==> src/rtl/clarke_pkg.sv <==
// clarke_pkg -- constants and helpers shared by the forward and inverse
// Clarke transforms.
//   inv_sqrt3(w) : round(0.577350269 * (2**(w-1)-1)), the 1/sqrt(3) gain in
//                  the Q(w-1) scaling used by the w-bit datapath.
//   sat_sym(v,w) : clamps v to the symmetric range +/-(2**(w-1)-1) and flags
//                  whether clamping happened.
package clarke_pkg;

  typedef struct packed {
    logic               sat;
    logic signed [63:0] val;
  } sat_res_t;

  // Integer-only rounding so the constant can be evaluated at elaboration
  // without real arithmetic.
  function automatic longint inv_sqrt3(input int unsigned w);
    longint full_scale;
    full_scale = (longint'(1) << (w - 1)) - longint'(1);
    return (longint'(577350269) * full_scale + longint'(500000000))
           / longint'(1000000000);
  endfunction

  // Symmetric limit keeps the most negative code unused, so negating a
  // clamped result can never overflow.
  function automatic sat_res_t sat_sym(input logic signed [63:0] v,
                                       input int unsigned w);
    sat_res_t           res;
    logic signed [63:0] lim;
    lim = (64'sd1 <<< (w - 1)) - 64'sd1;
    res.sat = 1'b0;
    res.val = v;
    if (v > lim) begin
      res.sat = 1'b1;
      res.val = lim;
    end else if (v < -lim) begin
      res.sat = 1'b1;
      res.val = -lim;
    end
    return res;
  endfunction

endpackage

==> src/rtl/clarke_pipe_stage.sv <==
// clarke_pipe_stage -- one valid/ready register slice.
// Ports:
//   clk_i, rst_i            : clock, asynchronous active-high reset
//   in_valid_i/in_ready_o   : upstream handshake
//   in_data_i [W-1:0]       : payload from upstream
//   out_valid_o/out_ready_i : downstream handshake
//   out_data_o [W-1:0]      : registered payload
// Handshake: a word transfers on a rising edge where valid and ready are
// both high; valid never waits on ready, and a presented word with its
// valid stays unchanged until it is taken.
// The slice loads when it is empty or when its word leaves in the same
// cycle, so in_ready_o is combinational from out_ready_i and bubbles
// collapse through a chain of these slices.
module clarke_pipe_stage #(
  parameter int W = 8
) (
  input  logic         clk_i,
  input  logic         rst_i,
  input  logic         in_valid_i,
  output logic         in_ready_o,
  input  logic [W-1:0] in_data_i,
  output logic         out_valid_o,
  input  logic         out_ready_i,
  output logic [W-1:0] out_data_o
);

  logic         valid_q, valid_d;
  logic [W-1:0] data_q, data_d;

  assign in_ready_o  = !valid_q || out_ready_i;
  assign out_valid_o = valid_q;
  assign out_data_o  = data_q;

  always_comb begin
    valid_d = valid_q;
    data_d  = data_q;
    if (in_ready_o) begin
      valid_d = in_valid_i;
      if (in_valid_i) begin
        data_d = in_data_i;
      end
    end
  end

  always_ff @(posedge clk_i or posedge rst_i) begin
    if (rst_i) begin
      valid_q <= 1'b0;
      data_q  <= '0;
    end else begin
      valid_q <= valid_d;
      data_q  <= data_d;
    end
  end

endmodule

==> src/rtl/clarke_fwd_module.sv <==
// clarke_fwd_module -- forward Clarke transform, 3-stage valid/ready pipeline.
//   al = a
//   be = ((a + 2b) * INV_SQRT3) >>> (DATA_WIDTH-1)   (floor shift)
// Ports:
//   clk_i, rst_i           : clock, asynchronous active-high reset
//   a_i, b_i               : signed phase samples, valid_i/ready_o handshake
//   al_o, be_o, sat_o      : signed results and clamp flag, valid_o/ready_i
// Stages: S1 holds {a, a+2b}, S2 holds {a, product}, S3 holds the outputs.
// Build option: define CLARKE_FWD_SAT_EN to clamp be_o to the symmetric
// range and report it on sat_o; otherwise be_o wraps and sat_o is 0.
module clarke_fwd_module
  import clarke_pkg::*;
#(
  parameter int DATA_WIDTH = 10
) (
  input  logic                         clk_i,
  input  logic                         rst_i,
  input  logic signed [DATA_WIDTH-1:0] a_i,
  input  logic signed [DATA_WIDTH-1:0] b_i,
  input  logic                         valid_i,
  output logic                         ready_o,
  output logic signed [DATA_WIDTH-1:0] al_o,
  output logic signed [DATA_WIDTH-1:0] be_o,
  output logic                         valid_o,
  input  logic                         ready_i,
  output logic                         sat_o
);

  localparam int DW  = DATA_WIDTH;
  localparam int SW  = DW + 2;       // a + 2b never overflows this
  localparam int PW  = 2 * DW + 2;   // sum * gain never overflows this
  localparam int S1W = DW + SW;
  localparam int S2W = DW + PW;
  localparam int S3W = 2 * DW + 1;
  localparam logic signed [PW-1:0] K_INV_SQRT3 = PW'(inv_sqrt3(DW));

  // S1 input: a and a+2b
  logic signed [SW-1:0] sum_in;
  logic [S1W-1:0]       s1_in, s1_out;
  logic                 s1_valid, s2_ready;

  assign sum_in = SW'(a_i) + (SW'(b_i) <<< 1);
  assign s1_in  = {a_i, sum_in};

  clarke_pipe_stage #(.W(S1W)) u_s1 (
    .clk_i       (clk_i),
    .rst_i       (rst_i),
    .in_valid_i  (valid_i),
    .in_ready_o  (ready_o),
    .in_data_i   (s1_in),
    .out_valid_o (s1_valid),
    .out_ready_i (s2_ready),
    .out_data_o  (s1_out)
  );

  // S2 input: a and the full-precision product
  logic signed [SW-1:0] s1_sum;
  logic signed [PW-1:0] prod_in;
  logic [S2W-1:0]       s2_in, s2_out;
  logic                 s2_valid, s3_ready;

  assign s1_sum  = $signed(s1_out[SW-1:0]);
  assign prod_in = PW'(s1_sum) * K_INV_SQRT3;
  assign s2_in   = {s1_out[S1W-1:SW], prod_in};

  clarke_pipe_stage #(.W(S2W)) u_s2 (
    .clk_i       (clk_i),
    .rst_i       (rst_i),
    .in_valid_i  (s1_valid),
    .in_ready_o  (s2_ready),
    .in_data_i   (s2_in),
    .out_valid_o (s2_valid),
    .out_ready_i (s3_ready),
    .out_data_o  (s2_out)
  );

  // S3 input: shifted product, limited to the output width
  logic signed [PW-1:0] s2_prod;
  logic signed [PW-1:0] shifted;
  logic [DW-1:0]        be_in;
  logic                 sat_in;
  logic [S3W-1:0]       s3_in, s3_out;

  assign s2_prod = $signed(s2_out[PW-1:0]);
  assign shifted = s2_prod >>> (DW - 1);

`ifdef CLARKE_FWD_SAT_EN
  sat_res_t sat_res;
  logic     unused_sat_hi;
  assign sat_res       = sat_sym(64'(shifted), DW);
  assign be_in         = sat_res.val[DW-1:0];
  assign sat_in        = sat_res.sat;
  assign unused_sat_hi = ^sat_res.val[63:DW];
`else
  // Wrap-around: keep only the low bits of the shifted value.
  logic unused_shift_hi;
  assign be_in           = shifted[DW-1:0];
  assign sat_in          = 1'b0;
  assign unused_shift_hi = ^shifted[PW-1:DW];
`endif

  assign s3_in = {s2_out[S2W-1:PW], be_in, sat_in};

  clarke_pipe_stage #(.W(S3W)) u_s3 (
    .clk_i       (clk_i),
    .rst_i       (rst_i),
    .in_valid_i  (s2_valid),
    .in_ready_o  (s3_ready),
    .in_data_i   (s3_in),
    .out_valid_o (valid_o),
    .out_ready_i (ready_i),
    .out_data_o  (s3_out)
  );

  assign al_o  = $signed(s3_out[S3W-1:DW+1]);
  assign be_o  = $signed(s3_out[DW:1]);
  assign sat_o = s3_out[0];

endmodule

==> config.mk <==
export PLATFORM = asap7
export DESIGN_NAME = clarke_fwd_module
export DESIGN_NICKNAME = d
export VERILOG_FILES = /design/src/rtl/clarke_pkg.sv /design/src/rtl/clarke_pipe_stage.sv /design/src/rtl/clarke_fwd_module.sv
export SDC_FILE = /design/constraint.sdc
export NUM_CORES = 1
export LEC_CHECK = 0
export BUFFER_PORTS_ARGS = -buffer_cell BUFx2_ASAP7_75t_R
export CELL_PAD_IN_SITES_DETAIL_PLACEMENT = 0
export CELL_PAD_IN_SITES_GLOBAL_PLACEMENT = 1
export CORE_UTILIZATION = 45
export CORNER = WC
export CTS_BUF_LIST = BUFx4_ASAP7_75t_R BUFx8_ASAP7_75t_R
export DETAILED_ROUTE_END_ITERATION = 8
export PLACE_DENSITY = 0.74
export RECOVER_POWER = 50
export SLEW_MARGIN = 25
export SYNTH_ARGS = -nofsm -noshare
export SYNTH_HDL_FRONTEND = slang
export SYNTH_SLANG_ARGS = --single-unit
==> constraint.sdc <==
# times in ps, capacitances in fF
create_clock -name clk_i -period 1040 [get_ports clk_i]
set_clock_uncertainty 15 [all_clocks]
set_input_delay 156 -clock clk_i [delete_from_list [all_inputs] [get_ports clk_i]]
set_output_delay 156 -clock clk_i [all_outputs]
set_load 0.5 [all_outputs]
Word level (Yosys, flattened, before mapping). Index checks and enable logic that the tools add are counted.

Flip-flop bits (word level): 77. Output and inout port bits: 23. Logic and storage cells: 17.

Add/sub/neg operators: 1. $mul: 1. Reductions and logical operators: 9.

Operator list (number): $mul 12x10->22 const B (1); $add 10x11->12 (1); $reduce_and 2->1 (3); $logic_not 1->1 (3); $logic_or 1x1->1 (3).

Logic depth before layout (Yosys ltp). Gate-level depths: netlist of run 1.

Word-level depth: 5. Depth in mapped cells: 17.

Hierarchy. A second synthesis of run 1 with hierarchy kept.

Cell total of the unflattened synthesis: 678. Area, all modules: 89.652 um^2.

Modules (own cells, without submodules): clarke_fwd_module (times used 1, cells an instance 336, area an instance 38.550 um^2); clarke_pipe_stage at u_s2 (times used 1, cells an instance 144, area an instance 22.001 um^2); clarke_pipe_stage at u_s1 (times used 1, cells an instance 101, area an instance 14.857 um^2); clarke_pipe_stage at u_s3 (times used 1, cells an instance 97, area an instance 14.245 um^2).

Worst setup path after synthesis of run 1. OpenSTA, ideal clock, no wires.

Path kind: reg-to-reg. Start: register u_s1.data_q[7] (netlist: u_s1.out_data_o[7]). End: register u_s2.data_q[13] (netlist: u_s2.out_data_o[13]). Setup time: 34.3 ps. Arrival: 857.9 ps. Required time: 990.7 ps. Path slack: 132.7 ps. Cell stages (with the launch flop): 16. Clock period less this slack: 907.3 ps. Cells stage by stage: DFFASRHQNx1 -> BUFx2 -> INVx1 -> AND2x2 -> XNOR2x2 -> FAx1 -> FAx1 -> INVx1 -> FAx1 -> XOR2x2 -> NAND2x1 -> OR3x1 -> AO211x2 -> AND3x1 -> XNOR2x2 -> OA21x2.

Longest elaborated chain between the ends: 1.

Ends and longest elaborated chain: start, declared (line clarke_pipe_stage.sv:28) `logic [W-1:0] data_q, data_d;`; start signal, assigned (line clarke_pipe_stage.sv:51) `data_q <= data_d;`; $mul 12x10->22 (line clarke_fwd_module.sv:63) `assign prod_in = PW'(s1_sum) * K_INV_SQRT3;`; end signal, assigned (line clarke_pipe_stage.sv:51); end, declared (line clarke_pipe_stage.sv:28).

No other way between the ends. A chain may end at the register's enable or synchronous reset.

Worst setup path after layout of run 1.
Start: register u_s1.data_q[8] (netlist: u_s1.out_data_o[8]). End: register u_s2.data_q[13] (netlist: u_s2.out_data_o[13]).

The elaborated chain is that of the path after synthesis.

==> results of run 1 <==
-- routing by layer --
layer | up-vias | GRT usage [%]
M3 | 176 | 16.1
M2 | 2718 | 18.6
M5 | 0 | 2.11
M6 | 0 | 0
M1 | 1816 | -
M4 | 31 | 1.90
M7 | - | 0
-- layout make-up --
type / count / area [sq um]
repair buffers: 65 / 4.74
clock inverters: 4 / 0.335
fillers: 902 / 78.4
multi-input cells: 369 / 43.6
well taps: 94 / 2.74
clock buffers: 12 / 1.37
tie cells: 65 / 2.84
flip-flops and latches: 64 / 24.3
inverters: 78 / 3.41
-- synthesized netlist by cell type --
master and n:
FAx1 33, TIELOx1 1, BUFx2 20, OR2x4 1, INVx1 78, OR3x1 18, TIEHIx1 1, OA31x2 3
AOI21x1 16, NAND3x1 3, OR4x1 3, OA211x2 6, NAND2x1 55, AND2x2 32, BUFx6f 3, OR5x1 1
NOR2x1 12, MAJx2 18, XOR2x2 18, AND5x1 3, AND3x1 18, BUFx3 2, OR4x2 1, NOR3x1 2
AND4x1 1, AO211x2 1, OA33x2 2, XNOR2x2 29, AOI211x1 1, DFFASRHQNx1 64, OR2x2 16, OA21x2 48
AO21x1 20, OAI21x1 4, AO31x2 2, OR2x6 1, AOI221x1 1
-- placed cells by master, fill, tap and decap left out, types with 3 or more instances in the layout --
cell type / count
BUFx4: 10
AND2x2: 32
DFFASRHQNx1: 64
XNOR2x2: 29
OR4x1: 3
AOI21x1: 16
MAJx2: 18
AND3x1: 18
AO21x1: 20
BUFx2: 65
INVx1: 78
XOR2x2: 18
OA211x2: 6
OA21x2: 48
NOR2x1: 12
OR3x1: 18
TIEHIx1: 64
OA31x2: 3
OR2x2: 16
NAND3x1: 3
NAND2x1: 55
OAI21x1: 4
AND5x1: 3
FAx1: 33
-- through the flow --
stage                     hold WS (ps)  area (sq um)  cells  util (%)
final                             71.4          83.3    751      51.5
after global routing              73.1          83.3    751      51.5
after CTS                         72.4          83.2    749      51.5
after detailed placement          72.8          81.5    733      50.4
after global placement            71.4          81.4    731      50.3
after floorplan                   69.2          76.2    601         -
-- worst paths after layout --
| kind | cells past startpoint | from | endpoint |
|---|---|---|---|
| max in group asynchronous | 3 | rst_i | u_s1.out_data_o[3] |
| min in group asynchronous | 2 | rst_i | u_s3.out_data_o[19] |
| max | 15 | u_s1.out_data_o[8] | u_s2.out_data_o[13] |
| max reg2reg | 15 | u_s1.out_data_o[8] | u_s2.out_data_o[13] |
| min reg2reg | 1 | u_s2.out_data_o[30] | u_s2.out_data_o[30] |
| min | 1 | u_s2.out_data_o[30] | u_s2.out_data_o[30] |
-- flip-flops by register name, summed over array words and instances, names as in the netlist --
signal,count
u_s1.out_valid_o,1
u_s2.out_data_o,20
u_s3.out_valid_o,1
u_s1.out_data_o,21
u_s2.out_valid_o,1
u_s3.out_data_o,20
-- logic make-up after synthesis --
logic type               Yosys count  share of synthesized area [%]
AND/OR/NAND/NOR                  167                           20.8
AO/OA/AOI/OAI                    104                           15.9
buffers and inverters            103                           7.46
flip-flops                        64                           33.0
adder cells (fa/ha/maj)           51                           12.4
XOR/XNOR                          47                           10.3
other                              2                          0.119
==> results.cfg, run 1 <==
[status]
status = finished with violations
violations = slew limit

[die]
initial_utilization_pct = 45.4
die_y_microns = 14.8
die-area_sq_um = 218
row_count = 47
die_w_microns = 14.8
ios = 47
core_area_sq_um = 162

[clocking]
h-tree-depth = 3
cts_setup_buffers = 0
cts_buffers = 9
cts_hold_buf = 0
clkSlewWorstSetupHoldPaths_ps = 32
clkSinkCount = 64
insertion_delay_ps = 91
cts_resized = 0
root_buffer = BUFx4
cts_tree = done
clk_path_buf_depth = 2

[timing]
finalMaxSlewViolations = 31
setup_violations = 0
tightest_slew_ps = 386
fmax_ghz = 1.05
hold_viol_final = 0
finalWorstSetupSlack_ps = 87.0
setup-tns-final_ps = 0
finalCriticalPeriod_ps = 953
min_period_over_period_pct = 91.6
relSlewSlack_pct = -20.6
grt_setup_unrepaired = false

[drt]
drc = 0
firstDrtPassIters = 4
drt-total-wl_mm = 1.30
m4WireLength_microns = 76
vias = 4741
wire_per_inst_microns = 1.74
wl_m2_microns = 530
antenna_left = 0
first_iter_violations = 178
vias_per_cell = 6.31
dr_wl_m3_microns = 663
routed.top_layer = M5

[min_path]
min_path_type = flip-flop to flip-flop

[flow_run]
maxCapViolCount = 0

[global_routing]
grt_pass1_vias = 4527
grt_start_max_net_pins = 36
grt-ovfl-total = 0
grt_usage_pct = 7.92
grt_pass1_wl_mm = 2.20

[synth]
yosys-top-cells-area = DFFASRHQNx1 (33%), FAx1 (9.2%), OA21x2 (6.7%)
ys_warn_count = 1
synth_seq_area_share_pct = 33.0
syn-cell-area_sq_um = 73.5
synth.top_cell.area_share_pct = 33.0
ys_seq_elements = 64
syn-instance-count = 538
yosysUniqueCellTypes = 37
synth_top_area_cell = DFFASRHQNx1
syn_avg_cell_area_sq_um = 0.137

[critical_path]
crit_chain = INVx1 -> AND2x2 -> XNOR2x2 -> FAx1 -> INVx1 -> FAx1 -> INVx1 -> FAx1 -> XOR2x2 -> NAND2x1 -> OR3x1 -> AO211x2 -> AND3x1 -> XNOR2x2 -> OA21x2
worstSetupStartpointType = flip-flop
critPathBufInv = 3
slowest_delay_ps = 124
cp.required_ps = 1087
cp_slowest_cell = DFFASRHQNx1
cp_max_fo = 7
crit_type = flip-flop to flip-flop
cp-end-kind = flip-flop
regToRegSetupSlack_ps = 87
crit_arrival_ps = 1000
cpLargestDelayFamily = adder cells

[place]
gp_congestion = 0.558
dpl.hpwl_mm = 1.05
io_buffers = 45
pre_cts_slack_ps = 89.9

[final_layout]
drive_above_1_share_pct = 39.4
num_antenna_cells = 0
syn2layout_area_growth_pct = 13.4
final_net_count = 709
Power of run 1 is not shown: default switching activity piles up to over one toggle a cycle in this logic, so the estimate is an artifact.
==> run 2: changes to the inputs <==
Settings changed: ABC_AREA set to 1, PLACE_DENSITY 0.74 to not set, PLACE_DENSITY_LB_ADDON set to 0.25.
==> run 2 against run 1 <==
The flow still finishes with violations (slew limit). Synthesized cell count increased by 0.56%. Global-route usage decreased by 0.36 points. Critical path depth increased by 2. Via count decreased by 3.2%. Final cell count decreased by 0.40%. Sequential share of layout area increased by 0.48 points. Core utilization increased by 0.72 points. Non-clock buffer count decreased by 4. Worst hold slack got worse by 1.8 ps. Clock-buffer cell count decreased by 2. Flip-flop and latch count unchanged. Critical endpoint is now u_s2.out_data_o[17].
==> results.cfg, run 2 <==
[critical_path]
cp.required_ps = 1084
worstSetupStartpointType = flip-flop
crit_arrival_ps = 965
cp-end-kind = flip-flop
crit_type = flip-flop to flip-flop
r2r-start = u_s1.out_data_o[8]
cp_max_fo = 7
setup.worst_path.start = u_s1.out_data_o[8]

[die]
ios = 47
die-area_sq_um = 216
row_count = 46
die_y_microns = 14.7
die_w_microns = 14.7
initial_utilization_pct = 46.1
core_area_sq_um = 157

[clocking]
insertion_delay_ps = 91
cts_resized = 0
cts_tree = done
root_buffer = BUFx4
clkSlewWorstSetupHoldPaths_ps = 34
clk_path_buf_depth = 2
clkSinkCount = 64
cts_buffers = 9
cts_hold_buf = 0
cts_setup_buffers = 0
h-tree-depth = 3

[timing]
relSlewSlack_pct = -79.4
setup_violations = 0
finalMaxSlewViolations = 45
worst_hold_slack_ps = 69.5
setup-tns-final_ps = 0
tightest_slew_ps = 574
fmax_ghz = 1.09
finalCriticalPeriod_ps = 921
min_period_over_period_pct = 88.6
hold_viol_final = 0
grt_setup_unrepaired = false

[final_layout]
layout_common_cells = INVx1 (84), NOR2x1 (77), AO21x1 (67), DFFASRHQNx1 (64), TIEHIx1 (64)
syn2layout_area_growth_pct = 13.3
drive_above_1_share_pct = 24.5
final_net_count = 708
fin_util_pct = 52.2
num_antenna_cells = 0
final_common_cell = INVx1
largest_reg_flops = 21

[synth]
yosysMostFrequentCell = INVx1
yosys-top-cells-area = DFFASRHQNx1 (34%), NOR2x1 (9.3%), FAx1 (9.3%)
synthArstFlopShare_pct = 100
synth_flop_cell = DFFASRHQNx1
syn-cell-area_sq_um = 72.4
ys_seq_elements = 64
syn_avg_cell_area_sq_um = 0.134
syn-instance-count = 541
synth_top_area_cell = DFFASRHQNx1
synth_common_cells = INVx1 (84), NOR2x1 (77), AO21x1 (67)
ys_warn_count = 1
synth_seq_area_share_pct = 33.5
synth.top_cell.area_share_pct = 33.5
yosysUniqueCellTypes = 34

[global_routing]
grt_usage_pct = 7.56
grt_pass1_vias = 4626
grt_pass1_wl_mm = 2.12
grt_start_max_net_pins = 45
grt-ovfl-total = 0

[min_path]
hold_start = u_s2.out_data_o[29]
min_path_type = flip-flop to flip-flop

[drt]
drc = 0
drt-total-wl_mm = 1.23
firstDrtPassIters = 3
vias = 4591
antenna_left = 0
wire_per_inst_microns = 1.64
wl_m2_microns = 470
vias_per_cell = 6.14
dr_wl_m3_microns = 638
m4WireLength_microns = 83
first_iter_violations = 73

[status]
status = finished with violations
violations = slew limit

[place]
dpl.hpwl_mm = 1.02
io_buffers = 45
gp_congestion = 0.592

[flow_run]
maxCapViolCount = 0
-- run 2: cell types whose count changed after synthesis, moves of 8 or more --
| cell | before | now |
|---|---|---|
| OA21x2 | 48 | 9 |
| AND2x2 | 32 | 17 |
| AO21x1 | 20 | 67 |
| OR2x2 | 16 | 5 |
| MAJx2 | 18 | 2 |
| XNOR2x2 | 29 | 12 |
| XOR2x2 | 18 | 33 |
| NOR2x1 | 12 | 77 |
| AND3x1 | 18 | 10 |
| OAI21x1 | 4 | 24 |
| NAND2x1 | 55 | 17 |
-- run 2: metrics by stage --
step / area (sq um) / setup slack [ps] / cells
floorplan: 75.1 / 36.8 / 604
global placement: 79.9 / 124 / 728
detailed placement: 80.5 / 119 / 732
CTS: 82.0 / 116 / 748
global route: 82.0 / 62.3 / 748
finish: 82.0 / 119 / 748
-- run 2: area by class of cell --
class                           instances  area (sq um)
Clock buffer                           10          1.02
Clock inverter                          6         0.539
Fill cell                             874          74.9
Inverter                               89          3.97
Multi-Input combinational cell        361          41.9
Sequential cell                        64          24.3
Tap cell                               92          2.68
Tie cell                               65          2.84
Timing Repair Buffer                   61          4.74
-- run 2: routing by layer --
| layer | GRT usage, % | part of all wire, % | up-vias |
|---|---|---|---|
| M1 | - | - | 1783 |
| M7 | 0 | 0 | - |
| M6 | 0 | 0 | 0 |
| M3 | 15.9 | 52 | 178 |
| M4 | 2.25 | 6.8 | 30 |
| M5 | 1.88 | 2.9 | 0 |
| M2 | 16.7 | 38 | 2600 |
-- run 2: path summary, 6_finish.rpt --
check	to	slack [ps]	depth (start not counted)
max in group asynchronous	u_s1.out_data_o[16]	538	3
min in group asynchronous	u_s3.out_data_o[20]	208	2
max reg2reg	u_s2.out_data_o[17]	119	17
min reg2reg	u_s2.out_data_o[29]	70	1
min	u_s2.out_data_o[29]	70	1
max	u_s2.out_data_o[17]	119	17
-- run 2: worst max-delay path, stage by stage, from the launching register on --
cell and delay [ps]:
DFFASRHQNx1 90, INVx1 49, NAND2x1 53, NOR2x1 39, AOI211x1 37, FAx1 66
INVx1 27, FAx1 61, INVx1 27, FAx1 102, XOR2x2 78, AND2x2 41
AO221x1 51, AOI221x1 31, OA21x2 45, OAI21x1 13, XOR2x2 44, OAI21x1 17
-- run 2: kinds of logic after synthesis --
group / share of synthesized area, %
other: 0.121
DFF: 33.5
and+or+nand+nor: 19.4
adders and majority gates: 9.67
buffers and inverters: 8.38
AOI/OAI and AO/OA: 18.7
xor gates and xnor gates: 10.2
Power of run 2 is left out for the same reason.
==> run 3: changes to the inputs <==
Settings changed: ABC_AREA 1 to not set, BUFFER_PORTS_ARGS -buffer_cell BUFx2_ASAP7_75t_R to -buffer_cell BUFx4_ASAP7_75t_R, TNS_END_PERCENT set to 10.
==> run 3 against run 2 <==
Non-clock buffer count increased by 4. Flip-flop and latch count unchanged. Highest routed layer unchanged. The run still ends with slew limit unresolved. Die area increased by 1.3%. Worst hold slack improved by 2.0 ps. Worst setup slack got worse by 27 ps. Critical path depth decreased by 2. Global-route usage increased by 0.23 points.
==> results.cfg, run 3 (synthesized netlist as in run 1, its figures left out) <==
[global_routing]
grt-ovfl-total = 0
grt_start_max_net_pins = 36
grt_pass1_vias = 4525
grt_usage_pct = 7.79
grt_pass1_wl_mm = 2.17

[timing]
grt_setup_unrepaired = false
tightest_slew_ps = 393
min_period_over_period_pct = 91.2
setup_violations = 0
setup-tns-final_ps = 0
relSlewSlack_pct = -22.7
fmax_ghz = 1.05
finalCriticalPeriod_ps = 948
hold_viol_final = 0
finalMaxSlewViolations = 31

[final_layout]
largest_reg_flops = 21
drive_above_1_share_pct = 39.4
syn2layout_area_growth_pct = 15.4
final_common_cell = INVx1
final_net_count = 709
layout_common_cells = INVx1 (78), DFFASRHQNx1 (64), TIEHIx1 (64), NAND2x1 (55), BUFx4 (55)
num_antenna_cells = 0

[critical_path]
slowest_delay_ps = 125
cp_slowest_cell = DFFASRHQNx1
crit_type = flip-flop to flip-flop
crit_arrival_ps = 996
setup.worst_path.start = u_s1.out_data_o[8]
worstSetupStartpointType = flip-flop
crit_chain = INVx1 -> AND2x2 -> XNOR2x2 -> FAx1 -> INVx1 -> FAx1 -> INVx1 -> FAx1 -> XOR2x2 -> NAND2x1 -> OR3x1 -> AO211x2 -> AND3x1 -> XNOR2x2 -> OA21x2
cp.required_ps = 1088
cp_max_fo = 7
r2r-start = u_s1.out_data_o[8]
cp-end-kind = flip-flop

[clocking]
cts_resized = 0
clkSlewWorstSetupHoldPaths_ps = 33
cts_setup_buffers = 0
insertion_delay_ps = 91
root_buffer = BUFx4
cts_tree = done
clk_path_buf_depth = 2
h-tree-depth = 3
clkSinkCount = 64
cts_hold_buf = 0
cts_buffers = 9

[place]
gp_congestion = 0.553
dpl.hpwl_mm = 1.03
io_buffers = 45

[drt]
drt-total-wl_mm = 1.28
vias_per_cell = 6.24
drc = 0
wire_per_inst_microns = 1.70
vias = 4686
first_iter_violations = 104
antenna_left = 0
firstDrtPassIters = 3

[die]
row_count = 47
die_y_microns = 14.8
die-area_sq_um = 218
core_area_sq_um = 162
initial_utilization_pct = 45.4
die_w_microns = 14.8
ios = 47

[status]
status = finished with violations
violations = slew limit

[min_path]
hold_start = u_s2.out_data_o[25]
min_path_type = flip-flop to flip-flop

[flow_run]
maxCapViolCount = 0
## run 3: cell count changes in the layout (fill, tap and decap cells not counted), moves of 8 or more
cell and delta:
NAND2x1 +38, XOR2x2 -15, AO21x1 -47, OAI21x1 -20
BUFx2 -39, AND2x2 +15, BUFx4 +45, OR2x2 +11
NOR2x1 -65, OA21x2 +39, AND3x1 +8, XNOR2x2 +17
MAJx2 +16
## run 3: worst paths after layout
path | endpoint | slack, ps | depth (start not counted)
max reg2reg | u_s2.out_data_o[13] | 92 | 15
min in group asynchronous | u_s3.out_data_o[19] | 166 | 2
max | u_s2.out_data_o[13] | 92 | 15
min | u_s2.out_data_o[25] | 72 | 1
min reg2reg | u_s2.out_data_o[25] | 72 | 1
max in group asynchronous | u_s3.out_data_o[15] | 588 | 3
## run 3: per-layer routing
metal	wire length [microns]	track usage [%]	vias up
M3	651	15.7	162
M1	-	-	1815
M6	0	0	0
M7	0	0	-
M4	76	2.12	34
M2	520	18.3	2675
M5	30	2.00	0
## run 3: layout make-up
type                       instances  area [sq um]
tie                               65          2.84
tap                               94          2.74
fill                             868          76.9
clock buffer                      12          1.37
clock inverter                     4         0.335
multi-input combinational        369          43.6
timing repair buffer              65          6.20
inverter                          78          3.41
sequential                        64          24.3
## run 3: through the flow
| step | utilization [%] | hold WS [ps] | instance area [sq um] | worst slack, ps | std cells |
|---|---|---|---|---|---|
| final | 52.4 | 71.5 | 84.8 | 91.7 | 751 |
| after global routing | 52.4 | 73.5 | 84.8 | 54.5 | 751 |
| after CTS | 52.2 | 72.5 | 84.4 | 89.5 | 747 |
| after detailed placement | 51.1 | 72.7 | 82.7 | 92.8 | 731 |
| after global placement | 51.0 | 71.5 | 82.6 | 106 | 729 |
| after floorplan | - | 69.2 | 76.2 | 133 | 601 |
## run 3: critical path, delay by kind of cell (launching register included)
kind                       cells  cell delay [ps]
DFF                            1              125
xor gates and xnor gates       3              184
adders and majority gates      3              243
AOI/OAI and AO/OA              2               74
buffers and inverters          3              120
and+or+nand+nor                4              156
Power of run 3 is left out for the same reason.
